`src/rtl/serial_arith_pkg.sv`:
```
// Shared definitions for the bit-serial arithmetic blocks.
// Holds the FSM state type, the default operand width and the counter sizing helper.
package serial_arith_pkg;

    typedef enum logic [1:0] {
        IDLE = 2'd0,
        RUN  = 2'd1,
        DONE = 2'd2
    } state_t;

    localparam int DEFAULT_WIDTH = 4;
    localparam int CNT_WIDTH     = $clog2(DEFAULT_WIDTH);

    // A one-bit operand still needs a one-bit counter.
    function automatic int cnt_width(input int w);
        return (w > 1) ? $clog2(w) : 1;
    endfunction

endpackage

```
`src/rtl/full_sub_1bit.sv`:
```
// Single-bit full subtractor: d = a - b - bin, with borrow-out.
// Purely combinational; the serial subtractor reuses one instance for every bit.
module full_sub_1bit (
    input  logic a,
    input  logic b,
    input  logic bin,
    output logic d,
    output logic bout
);

    // Borrow out when b exceeds a, or when they match and a borrow comes in.
    assign d    = a ^ b ^ bin;
    assign bout = (~a & b) | (~(a ^ b) & bin);

endmodule

```
`src/rtl/serial_sub_4bits.sv`:
```
// Bit-serial subtractor: Q = A - B - bin, one bit per clock, LSB first.
// Q[WIDTH] is the borrow-out; Q only changes on the edge that enters DONE.
module serial_sub_4bits
    import serial_arith_pkg::*;
#(
    parameter int WIDTH = DEFAULT_WIDTH
) (
    input  logic             clk,
    input  logic             rst,
    input  logic             enable,
    input  logic [WIDTH-1:0] A,
    input  logic [WIDTH-1:0] B,
    input  logic             bin,
    output logic [WIDTH:0]   Q,
    output logic             busy,
    output logic             done
);

    localparam int CW = cnt_width(WIDTH);

    state_t           state;
    state_t           next_state;
    logic [WIDTH-1:0] a_sr;
    logic [WIDTH-1:0] b_sr;
    logic [WIDTH-1:0] result;
    logic [WIDTH-1:0] result_next;
    logic             br;
    logic [CW-1:0]    cnt;
    logic             d;
    logic             bout;
    logic             start;
    logic             last;

    full_sub_1bit u_cell (
        .a    (a_sr[0]),
        .b    (b_sr[0]),
        .bin  (br),
        .d    (d),
        .bout (bout)
    );

    assign last        = (cnt == CW'(WIDTH - 1));
    assign result_next = {d, result[WIDTH-1:1]};
    assign busy        = (state == RUN);
    assign done        = (state == DONE);

    always_ff @(posedge clk or posedge rst) begin
        if (rst) begin
            state <= IDLE;
        end else begin
            state <= next_state;
        end
    end

    // A start is only accepted from IDLE or DONE, so operands in flight stay untouched.
    always_comb begin
        next_state = state;
        start      = 1'b0;
        case (state)
            IDLE: begin
                if (enable) begin
                    start      = 1'b1;
                    next_state = RUN;
                end
            end
            RUN: begin
                if (last) begin
                    next_state = DONE;
                end
            end
            DONE: begin
                if (enable) begin
                    start      = 1'b1;
                    next_state = RUN;
                end else begin
                    next_state = IDLE;
                end
            end
            default: next_state = IDLE;
        endcase
    end

    // The final bit and its borrow-out go straight into Q on the edge entering DONE.
    always_ff @(posedge clk or posedge rst) begin
        if (rst) begin
            a_sr   <= '0;
            b_sr   <= '0;
            result <= '0;
            br     <= 1'b0;
            cnt    <= '0;
            Q      <= '0;
        end else if (start) begin
            a_sr <= A;
            b_sr <= B;
            br   <= bin;
            cnt  <= '0;
        end else if (state == RUN) begin
            a_sr   <= a_sr >> 1;
            b_sr   <= b_sr >> 1;
            br     <= bout;
            result <= result_next;
            cnt    <= cnt + CW'(1);
            if (last) begin
                Q <= {bout, result_next};
            end
        end
    end

endmodule
```
`config.mk`:
```
export PLATFORM = ihp-sg13g2
export DESIGN_NAME = serial_sub_4bits
export DESIGN_NICKNAME = d
export VERILOG_FILES = /design/src/rtl/serial_arith_pkg.sv /design/src/rtl/full_sub_1bit.sv /design/src/rtl/serial_sub_4bits.sv
export SDC_FILE = /design/constraint.sdc
export NUM_CORES = 1
export LEC_CHECK = 0
export BUFFER_PORTS_ARGS = -buffer_cell sg13g2_buf_4
export CAP_MARGIN = 40
export CORE_AREA = 20 20 83 86
export DETAILED_ROUTE_END_ITERATION = 8
export DIE_AREA = 0 0 103 106
export PLACE_DENSITY = 0.67
export SLEW_MARGIN = 0
export SYNTH_ARGS = -nofsm -noshare
export SYNTH_HDL_FRONTEND = slang
export SYNTH_SLANG_ARGS = --single-unit
```
`constraint.sdc`:
```
create_clock -name clk -period 1.4 [get_ports clk]
set_input_delay 0.21 -clock clk [delete_from_list [all_inputs] [get_ports clk]]
set_output_delay 0.21 -clock clk [all_outputs]
set_load 0.01 [all_outputs]
```
---- Word-level counts from Yosys, hierarchy flattened ----
Index checks and enable logic that the tools add are counted.
cells by class
  $add $sub $neg .......................... 1
  equal/unequal tests ..................... 5
  multiplexer cells ....................... 14
  bitwise operators ....................... 8
  reductions and logical operators ........ 6
operator list
  cell                 count
  $mux 4               4
  $mux 2               4
  $pmux 2 s3           1
  $mux 1               5
  $eq 2x2->1 const B   2
  $reduce_and 2->1     2
  $not 1->1            3
  $reduce_and 3->1     1
  $add 2x1->2 const B  1
  $and 1x1->1          2
  $eq 2x1->1 const B   1
  $logic_not 2->1      1
  $ne 2x1->1 const B   1
  $ne 2x2->1 const B   1
  $reduce_bool 2->1    1
  $reduce_or 2->1      1
  $xor 1x1->1          2
  $or 1x1->1           1
word-level totals
  flip-flop bits (word level) ............. 22
  input port bits ......................... 12
  logic and storage cells ................. 41

---- Depth between registers and ports, before layout ----
Gate-level depths: netlist (run 1).
  word-level depth ........................ 6
  gate-level depth with buffers ........... 4

---- Hierarchy ----
Synthesis (run 1) repeated with hierarchy kept, for this count alone.
second synthesis, totals
  cells, all modules ...................... 99
  area, all modules ....................... 1,916.0 um^2
by module, submodules not included
  module            times used  cells an instance  area an instance (um^2)  sequential area each (um^2)
  serial_sub_4bits  1           94                 1,863.4                  1,028.8
  full_sub_1bit     1           5                  52.6                     0.0

---- Worst setup path after synthesis (run 1) ----
No wires, ideal clock.
  path kind ............................... register to register
  start ................................... register state[1]
  end ..................................... register Q[3]
  arrival ................................. 0.715 ns
  setup slack ............................. 0.563 ns
  cell stages (with the launch flop) ...... 4
  clock period less this slack ............ 0.837 ns
  cell sequence ........................... dfrbpq_1 nand2b_2 nor3_2 mux2_1
on the way
  cells in the longest elaborated chain, start to end .. 5
  elaborated cells on any way between the ends .. 7
  classes of those cells .................. eq/ne (2); mux (1); bitwise (1); reduce/logical (3)
ends and longest elaborated chain
  what                                           line                     source
  from (decl)                                    serial_sub_4bits.sv:21   state_t state;
  from (signal assigned)                         serial_sub_4bits.sv:51   state <= next_state;
  $eq 2x2->1 or $logic_not 2->1 (tied branches)  serial_sub_4bits.sv:59   case (state)
  $reduce_or 2->1 (no source line)               -
  $mux 1                                         -
  $not 1->1 (no source line)                     -
  $reduce_and 3->1 (no source line) *            -
  to (signal assigned)                           serial_sub_4bits.sv:104  Q <= {bout, result_next};
  to (decl)                                      serial_sub_4bits.sv:14   output logic [WIDTH:0] Q,
Every way passes the cells marked *; elsewhere a longest branch is shown, timed or not.
A chain may end at the register's enable or synchronous reset.

---- Worst setup path after layout (run 1) ----
  start ................................... register state[0]
  end ..................................... output port busy
on the way
  cells in the longest elaborated chain, start to end .. 1
ends and longest elaborated chain
  what        line                    source
  $eq 2x1->1  serial_sub_4bits.sv:44  assign busy = (state == RUN);
  to (decl)   serial_sub_4bits.sv:15  output logic busy,
Every way passes these cells.

==> results of run 1 <==
==> synth_stat cells <==
master	count
a21o_1	2
a21oi_1	6
a221oi_1	1
a22oi_1	5
and2_1	2
buf_2	2
dfrbpq_1	21
inv_1	11
mux2_1	9
nand2_1	3
nand2b_1	2
nand2b_2	1
nand3_1	1
nand3b_1	1
nor2_1	2
nor2b_1	4
nor2b_2	1
nor3_1	1
nor3_2	1
o21ai_1	9
or2_1	1
xnor2_1	2
xor2_1	1
==> final cells by class <==
type	instances	area share (%)
Timing Repair Buffer	22	14.0
Clock inverter	3	0.789
Sequential cell	21	49.7
Inverter	11	2.89
Clock buffer	5	2.19
Multi-Input combinational cell	55	30.4
==> sequential cells by signal (all words and copies together), names as in the netlist <==
| name | count |
|---|---|
| Q | 5 |
| cnt | 2 |
| br | 1 |
| state | 2 |
| a_sr | 4 |
| b_sr | 4 |
| result | 3 |
==> how the worst min path moves through the flow <==
stage | from | endpoint | slack (ns) | cells past startpoint
after floorplan | b_sr[3]$_DFFE_PP0P_ | b_sr[3]$_DFFE_PP0P_ | 0.28 | 2
after global placement | a_sr[2]$_DFFE_PP0P_ | a_sr[2]$_DFFE_PP0P_ | 0.29 | 2
after detailed placement | b_sr[2]$_DFFE_PP0P_ | b_sr[2]$_DFFE_PP0P_ | 0.30 | 2
after CTS | B[3] | b_sr[3]$_DFFE_PP0P_ | 0.17 | 3
after global routing | B[3] | b_sr[3]$_DFFE_PP0P_ | 0.17 | 3
final | B[3] | b_sr[3]$_DFFE_PP0P_ | 0.17 | 3
==> worst max-delay path, stage by stage, from the launching register on <==
cell and delay [ns]:
dfrbpq_1 0.25, nor2b_1 0.34, buf_4 0.20
==> routing by layer <==
layer   global-route usage (%)  share of wire (%)  vias up
Metal1                       -                  -      374
Metal2                    9.52                 48      302
Metal3                    6.62                 51        4
Metal4                       0               0.91        0
Metal5                       0                  0        -
==> power breakdown <==
part | switching (mW) | internal (mW) | total, mW
registers | 0.120 | 1.19 | 1.31
clock network | 0.129 | 0.0778 | 0.207
logic | 0.286 | 0.365 | 0.650
==> cells by family after synthesis <==
kind of cell              count (synthesis)  synth area share (%)
and+or+nand+nor                          20                  11.1
muxes                                     9                  9.41
AOI/OAI and AO/OA                        23                  13.3
xor gates and xnor gates                  3                  2.51
DFF                                      21                  59.3
buffers and inverters                    13                  4.49
==> metrics by stage <==
stage | utilization [%] | setup WS [ns] | cells | area [um^2] | hold slack [ns]
global route | 54.9 | 0.115 | 117 | 2070 | 0.173
detailed placement | 53.2 | 0.347 | 109 | 2010 | 0.296
floorplan | - | 0.563 | 89 | 1740 | 0.277
finish | 54.9 | 0.203 | 117 | 2070 | 0.170
global placement | 53.2 | 0.412 | 109 | 2010 | 0.295
CTS | 54.9 | 0.196 | 117 | 2070 | 0.171
==> impl_metrics.py, run 1 <==
metrics = {
    "routing": {
        "drt_first_pass_iters": 4,
        "vias": 680,
        "dr.first_iter.drc_count": 36,
        "wire_per_inst_um": 23.4,
        "antenna_left": 0,
        "drt-metal2-wl_mm": 1.33,
        "wl_metal4_um": 25,
        "drt-total-wl_mm": 2.73,
        "vias_per_cell": 5.81,
        "drc_errors": 0,
        "routed-wl-metal3_mm": 1.38,
    },
    "clock_tree": {
        "clock-sinks": 21,
        "cts-root-buf": "buf_2",
        "cts_tree": "built",
        "clk_pin_slew_ns": 0.07,
        "clk_latency_ns": 0.20,
        "cts_buffers": 5,
        "hold_buffers": 0,
        "clockBufferDepth": 2,
        "ctsResizeCount": 0,
        "htreeDepth": 2,
        "postCtsSetupBuffers": 0,
    },
    "floorplanning": {
        "fp.dieH_um": 106,
        "die_area_mm2": 0.0109,
        "io_pins": 19,
        "n_tap_cell": 0,
        "core_mm2": 0.00377,
        "die_w_um": 103,
        "start_util_pct": 46.0,
        "row_count": 16,
    },
    "sta": {
        "finalHoldViolCount": 0,
        "worstMarginPinSlew_ns": 0.348,
        "fin_skew_ns": 0.00704,
        "finalCritPeriodShare_pct": 85.5,
        "max_slew_margin_pct": 86.1,
        "rsz0062_at_grt": "false",
        "fmax_mhz": 835,
        "drv_fanout": 0,
        "final.min_clock_period_ns": 1.20,
        "setup_viol": 0,
        "tns_ns": 0,
        "slew_viol_final": 0,
    },
    "critical_path": {
        "crit_path_max_fanout": 8,
        "critical_path_class": "register to output pin",
        "r2r-end": "result[1]$_DFFE_PP0P_",
        "worstSetupEndpoint": "busy",
        "critical_path_arrival_ns": 0.99,
        "required_ns": 1.19,
        "r2r_slack_ns": 0.34,
        "startpoint": "state[0]$_DFFE_PP0P_",
        "start_kind": "register",
        "crit_path_end_kind": "output pin",
        "worstReg2RegStart": "state[0]$_DFFE_PP0P_",
        "r2r_cells": 3,
    },
    "finish": {
        "multi_input_area_um2": 630,
        "n_antenna_cell": 0,
        "final_common_cell": "dfrbpq_1",
        "ff_latch_area_mm2": 0.00103,
        "drive_above_1_share_pct": 22.2,
        "final_cell_mix": "21 x dfrbpq_1, 18 x buf_4, 14 x inv_1",
        "area_growth_pct": 19.2,
        "fillers": 209,
        "nets": 128,
    },
    "synthesis": {
        "syn_area_mm2": 0.00174,
        "synth_seq_cells": 21,
        "synth_cell_types": 23,
        "yosysSeqAreaShare_pct": 59.3,
        "synth_nets": 101,
        "syn_area_per_cell_um2": 19.5,
        "netlist_instances": 89,
        "ys_warn_count": 1,
        "synthTopCellsByArea": "dfrbpq_1 59%, mux2_1 9.4%, o21ai_1 4.7%",
        "yosysTopAreaCell": "dfrbpq_1",
        "synth_top_area_share_pct": 59.3,
    },
    "power": {
        "p_total_mw": 2.17,
        "power_leakage_nw": 118,
        "vdd_drop_max_uv": 3880,
        "p_per_area_mw_per_mm2": 1050,
    },
    "run": {
        "max-cap-violations": 0,
    },
    "status": {
        "status": "finished, final reports clean",
    },
    "placed_design": {
        "io_buffers": 18,
        "place_congestion": 0.529,
        "hpwl_mm": 2.13,
    },
    "global_routing": {
        "antenna_found_initial": 0,
        "grtUsageTotal_pct": 3.93,
        "overflow": 0,
        "first_global_vias": 740,
        "grt_pass1_wl_mm": 4.50,
        "grt_max_degree": 9,
    },
    "min_path": {
        "hp-class": "primary input to register",
    },
}
(Power assumes the default switching activity.)
==> inputs of run 2 (changes only) <==
--- a/config.mk
+++ b/config.mk
@@ -7,10 +7,9 @@
 export LEC_CHECK = 0
 export BUFFER_PORTS_ARGS = -buffer_cell sg13g2_buf_4
 export CAP_MARGIN = 40
-export CORE_AREA = 20 20 83 86
+export CORE_MARGIN = 20
+export CORE_UTILIZATION = 40
 export DETAILED_ROUTE_END_ITERATION = 8
-export DIE_AREA = 0 0 103 106
-export PLACE_DENSITY = 0.67
 export SLEW_MARGIN = 0
 export SYNTH_ARGS = -nofsm -noshare
 export SYNTH_HDL_FRONTEND = slang
==> run 2 against run 1 <==
Against the previous run:
- worst setup slack improved by 0.032 ns
- register-to-register slack gained 0.07 ns
- critical path depth rose by 1
- largest power group unchanged
==> impl_metrics.py, run 2 (synthesized netlist as in run 1, its figures left out) <==
metrics = {
    "finish": {
        "final_common_cell": "dfrbpq_1",
        "ff_latch_area_mm2": 0.00103,
        "final_cell_mix": "21 x dfrbpq_1, 18 x buf_4, 14 x inv_1",
        "top_regs": "Q (5), a_sr (4), b_sr (4)",
        "area_growth_pct": 19.3,
        "n_antenna_cell": 0,
        "fin_area_mm2": 0.00207,
        "final_cells": 117,
        "nets": 128,
        "regMostFlops": "Q",
        "drive_above_1_share_pct": 23.1,
        "fillers": 223,
        "largest_reg_flops": 5,
        "multi_input_area_um2": 630,
    },
    "global_routing": {
        "grt_pass1_wl_mm": 4.45,
        "first_global_vias": 764,
        "grtUsageTotal_pct": 3.82,
        "grt_max_degree": 9,
        "antenna_found_initial": 0,
        "overflow": 0,
    },
    "placed_design": {
        "place_congestion": 0.514,
        "hpwl_mm": 2.14,
        "io_buffers": 18,
        "placed_cells": 109,
        "placedInstanceArea_mm2": 0.00201,
    },
    "critical_path": {
        "cp_num_buf_inv": 2,
        "r2r_cells": 3,
        "start_kind": "register",
        "critical_path_class": "register to output pin",
        "critical_path_arrival_ns": 0.96,
        "crit_path_end_kind": "output pin",
        "crit_family": "buffers and inverters",
        "path_cells": "nor2b_1, buf_2, buf_4",
        "required_ns": 1.19,
        "worst_path_largest_cell_delay_ns": 0.23,
        "r2r_slack_ns": 0.41,
        "crit_path_max_fanout": 8,
        "crit_slowest_cell": "dfrbpq_1",
        "worstReg2RegStart": "state[1]$_DFFE_PP0P_",
        "r2r-end": "Q[4]$_DFFE_PP0P_",
    },
    "routing": {
        "drt-total-wl_mm": 2.77,
        "wire_per_inst_um": 23.7,
        "dr.first_iter.drc_count": 12,
        "vias_per_cell": 6.00,
        "vias": 702,
        "drc_errors": 0,
        "drt_first_pass_iters": 4,
        "antenna_left": 0,
    },
    "floorplanning": {
        "die_w_um": 106,
        "fp.dieH_um": 106,
        "n_tap_cell": 0,
        "start_util_pct": 44.0,
        "io_pins": 19,
        "die_area_mm2": 0.0112,
        "row_count": 16,
        "core_mm2": 0.00395,
    },
    "sta": {
        "drv_fanout": 0,
        "max_slew_margin_pct": 89.1,
        "final.min_clock_period_ns": 1.17,
        "finalCritPeriodShare_pct": 83.2,
        "fmax_mhz": 858,
        "tns_ns": 0,
        "rsz0062_at_grt": "false",
        "worstMarginPinSlew_ns": 0.273,
        "finalHoldViolCount": 0,
        "fin_skew_ns": 0.00351,
        "setup_viol": 0,
        "slew_viol_final": 0,
    },
    "clock_tree": {
        "htreeDepth": 2,
        "clk_latency_ns": 0.20,
        "ctsResizeCount": 0,
        "cts_tree": "built",
        "clk_pin_slew_ns": 0.07,
        "postCtsSetupBuffers": 0,
        "cts-root-buf": "buf_2",
        "clock-sinks": 21,
        "cts_buffers": 5,
        "hold_buffers": 0,
        "clockBufferDepth": 2,
    },
    "power": {
        "vdd_drop_max_uv": 8090,
        "p_total_mw": 2.18,
        "p_per_area_mw_per_mm2": 1050,
        "power_leakage_nw": 130,
    },
    "min_path": {
        "worstHoldEndpoint": "b_sr[3]$_DFFE_PP0P_",
        "min_from": "B[3]",
        "hold_depth": 3,
        "hp-class": "primary input to register",
    },
    "status": {
        "status": "finished, final reports clean",
    },
    "run": {
        "max-cap-violations": 0,
    },
}
-- run 2: per-layer routing --
metal   track usage [%]  share of wire (%)  up-vias  wire length (um)
Metal4                0               0.79        0                22
Metal3             6.58                 49        8              1360
Metal1                -                  -      371                 -
Metal5                0                  0        -                 0
Metal2             9.00                 50      323              1390
-- run 2: metrics by stage --
stage / hold slack [ns] / util (%) / setup WS, ns
after floorplan: 0.277 / - / 0.563
after global placement: 0.296 / 50.9 / 0.440
after detailed placement: 0.293 / 50.9 / 0.423
after CTS: 0.165 / 52.5 / 0.218
after global routing: 0.156 / 52.5 / 0.168
final: 0.167 / 52.5 / 0.235
-- run 2: final cells by class --
| type | instances | area share (%) |
|---|---|---|
| Clock buffer | 5 | 2.19 |
| Clock inverter | 3 | 0.788 |
| Inverter | 11 | 2.89 |
| Multi-Input combinational cell | 55 | 30.4 |
| Sequential cell | 21 | 49.6 |
| Timing Repair Buffer | 22 | 14.1 |
-- run 2: worst max-delay path by stage --
| stage | start | endpoint | slack (ns) | depth (start not counted) |
|---|---|---|---|---|
| after global routing | state[0]$_DFFE_PP0P_ | busy | 0.17 | 3 |
| after CTS | state[0]$_DFFE_PP0P_ | busy | 0.22 | 3 |
| after detailed placement | state[1]$_DFFE_PP0P_ | Q[4]$_DFFE_PP0P_ | 0.42 | 3 |
| after global placement | state[1]$_DFFE_PP0P_ | Q[4]$_DFFE_PP0P_ | 0.44 | 3 |
| final | state[0]$_DFFE_PP0P_ | busy | 0.23 | 3 |
| after floorplan | state[1]$_DFFE_PP0P_ | Q[3]$_DFFE_PP0P_ | 0.56 | 3 |
-- run 2: worst min-delay path, cell delays in order --
cell and delay (ns):
buf_4 0.06, nand2_1 0.03, o21ai_1 0.04
-- run 2: power breakdown --
part	internal (mW)	switching (mW)
sequential	1.19	0.123
combinational	0.367	0.286
clock	0.0778	0.130
==> inputs of run 3 (changes only) <==
--- a/config.mk
+++ b/config.mk
@@ -5,6 +5,7 @@
 export SDC_FILE = /design/constraint.sdc
 export NUM_CORES = 1
 export LEC_CHECK = 0
+export ABC_AREA = 1
 export BUFFER_PORTS_ARGS = -buffer_cell sg13g2_buf_4
 export CAP_MARGIN = 40
 export CORE_MARGIN = 20
==> constraint.sdc (replaced) <==
create_clock -name clk -period 1.09 [get_ports clk]
set_input_delay 0.1635 -clock clk [delete_from_list [all_inputs] [get_ports clk]]
set_output_delay 0.1635 -clock clk [all_outputs]
set_load 0.01 [all_outputs]
==> run 3 against run 2 <==
Against the previous run:
- total power is 29% higher
- worst setup slack lost 0.14 ns
- final cell count up 13%
- critical path depth rose by 1
==> impl_metrics.py, run 3 <==
metrics = {
    "status": {
        "status": "finished, final reports clean",
    },
    "routing": {
        "drt_first_pass_iters": 4,
        "wire_per_inst_um": 20.0,
        "drt-metal2-wl_mm": 1.26,
        "drc_errors": 0,
        "vias_per_cell": 5.46,
        "routed-wl-metal3_mm": 1.33,
        "top_layer_used": "Metal4",
        "wl_metal4_um": 57,
        "dr.first_iter.drc_count": 42,
        "drt-total-wl_mm": 2.65,
        "antenna_left": 0,
        "vias": 721,
    },
    "finish": {
        "fin_area_mm2": 0.00205,
        "regMostFlops": "Q",
        "fillers": 219,
        "largest_reg_flops": 5,
        "drive_above_1_share_pct": 23.5,
        "n_antenna_cell": 0,
        "final_cell_mix": "21 x dfrbpq_1, 18 x buf_4, 17 x inv_1, 17 x nand2_1, 11 x o21ai_1",
        "fin_util_pct": 52.7,
        "top_regs": "Q (5), a_sr (4), b_sr (4)",
        "area_growth_pct": 22.3,
        "final_common_cell": "dfrbpq_1",
        "nets": 143,
    },
    "sta": {
        "timing.final.ws_setup_ns": 0.0939,
        "setup_viol": 0,
        "worstMarginPinSlew_ns": 0.172,
        "slew_viol_final": 0,
        "max_slew_margin_pct": 93.1,
        "drv_fanout": 0,
        "finalCritPeriodShare_pct": 91.4,
        "final.min_clock_period_ns": 0.996,
        "fmax_mhz": 1000,
        "finalHoldViolCount": 0,
        "fin_skew_ns": 0.00620,
        "tns_ns": 0,
    },
    "power": {
        "power_leakage_nw": 127,
        "vdd_drop_max_uv": 19300,
        "p_total_mw": 2.80,
        "sequentialPowerShare_pct": 59.7,
        "pwr-share-clk_pct": 9.3,
        "comb_power_share_pct": 31.0,
        "switching_share_pct": 27.1,
        "power.switching_mw": 0.756,
        "p_per_area_mw_per_mm2": 1360,
        "internal_power_mw": 2.04,
    },
    "placed_design": {
        "place_congestion": 0.515,
        "place_ws_ns": 0.187,
        "hpwl_mm": 2.03,
        "io_buffers": 18,
        "placedInstanceArea_mm2": 0.00196,
    },
    "synthesis": {
        "syn_area_mm2": 0.00167,
        "yosysTopAreaCell": "dfrbpq_1",
        "synthTopCellsByArea": "dfrbpq_1 61%, nand2_1 7.4%, o21ai_1 6.0%",
        "synth_seq_cells": 21,
        "syn_area_per_cell_um2": 17.3,
        "yosysSeqAreaShare_pct": 61.4,
        "ys_warn_count": 1,
        "netlist_instances": 97,
        "synth_cell_types": 20,
        "synth.most_common_cell": "dfrbpq_1",
        "synth_nets": 109,
        "synth_ff_type": "dfrbpq_1",
        "synth_top_area_share_pct": 61.4,
        "ys_top_cells_by_count": "21 x dfrbpq_1, 17 x nand2_1, 14 x inv_1",
    },
    "floorplanning": {
        "fp.dieH_um": 105,
        "row_count": 16,
        "die_area_mm2": 0.0110,
        "die_w_um": 105,
        "core_mm2": 0.00389,
        "io_pins": 19,
        "n_tap_cell": 0,
        "start_util_pct": 43.1,
    },
    "global_routing": {
        "overflow": 0,
        "antenna_found_initial": 0,
        "first_global_vias": 739,
        "grt_max_degree": 9,
        "grt_pass1_wl_mm": 4.28,
        "grtUsageTotal_pct": 3.77,
    },
    "min_path": {
        "hold_depth": 3,
        "hp-class": "primary input to register",
        "min_from": "B[3]",
        "worstHoldEndpoint": "b_sr[3]$_DFFE_PP0P_",
    },
    "run": {
        "max-cap-violations": 0,
    },
    "critical_path": {
        "critical_path_class": "register to output pin",
        "crit_path_end_kind": "output pin",
        "crit_path_max_fanout": 7,
        "start_kind": "register",
        "critical_path_arrival_ns": 0.83,
        "r2r-end": "a_sr[1]$_DFFE_PP0P_",
        "required_ns": 0.93,
        "r2r_slack_ns": 0.18,
        "r2r_cells": 6,
        "worstReg2RegStart": "state[0]$_DFFE_PP0P_",
    },
    "clock_tree": {
        "clk_pin_slew_ns": 0.07,
        "clockBufferDepth": 2,
        "clock-sinks": 21,
        "cts_buffers": 5,
        "htreeDepth": 2,
        "hold_buffers": 0,
        "clk_latency_ns": 0.19,
        "cts_tree": "built",
        "cts-root-buf": "buf_2",
    },
}
==> run 3: changes by cell type after synthesis, sizes merged, moves of 2 or more <==
cell,before,now
nand2,3,20
o21ai,9,11
nand2b,3,1
inv,11,16
nor2,2,8
mux2,9,1
and2,2,0
nor2b,5,1
==> run 3: logic make-up after synthesis <==
family,after synthesis,synth area share (%)
and+or+nand+nor,32,15.2
AOI/OAI and AO/OA,24,13.9
DFF,21,61.4
buffers and inverters,18,7.58
xor gates and xnor gates,1,0.867
muxes,1,1.08
==> run 3: timing repair <==
action | 4_1_cts | 5_1_grt
endpoints found under the setup margin | 0 | 1
setup buffers | 0 | 4
resized for setup | 0 | 0
==> run 3: area by class of cell <==
type / count / area, um^2 / share of cell area (%)
flip-flops and latches: 21 / 1030 / 50.2
multi-input cells: 58 / 519 / 25.3
repair buffers: 29 / 345 / 16.8
inverters: 16 / 94.3 / 4.61
clock buffers: 5 / 45.4 / 2.21
clock inverters: 3 / 16.3 / 0.797
==> run 3: worst max path at each step <==
stage                         start                  end  slack (ns)
3_5_place_dp                 enable  a_sr[1]$_DFFE_PP0P_        0.19
2_1_floorplan  state[0]$_DFFE_PP0P_     Q[0]$_DFFE_PP0P_        0.31
4_1_cts        state[0]$_DFFE_PP0P_                 busy        0.01
5_1_grt        state[0]$_DFFE_PP0P_                 busy       -0.01
6_report       state[0]$_DFFE_PP0P_                 busy        0.09
3_3_place_gp                 enable  a_sr[0]$_DFFE_PP0P_        0.20
==> run 3: metal layers <==
| layer | up-vias | global-route usage [%] |
|---|---|---|
| Metal4 | 0 | 0 |
| Metal1 | 395 | - |
| Metal5 | - | 0 |
| Metal2 | 315 | 9.00 |
| Metal3 | 11 | 6.40 |
==> run 3: metrics by stage <==
stage,hold WS (ns),instances
floorplan,0.263,97
global placement,0.281,120
detailed placement,0.288,120
CTS,0.125,128
global route,0.116,132
finish,0.136,132
==> run 3: power groups by stage <==
stage | clock (mW) | sequential, mW | combinational (mW)
6_report | 0.261 | 1.67 | 0.867
4_1_cts | 0.274 | 1.67 | 0.843
3_3_place_gp | 0 | 1.68 | 0.834
3_5_place_dp | 0 | 1.69 | 0.837
5_1_grt | 0.296 | 1.69 | 0.995
2_1_floorplan | 0 | 1.67 | 0.567
==> run 3: worst max-delay path: stages, from the launching register on <==
cell	delay, ns
dfrbpq_1	0.22
nand2_2	0.10
inv_2	0.09
buf_1	0.12
buf_4	0.11
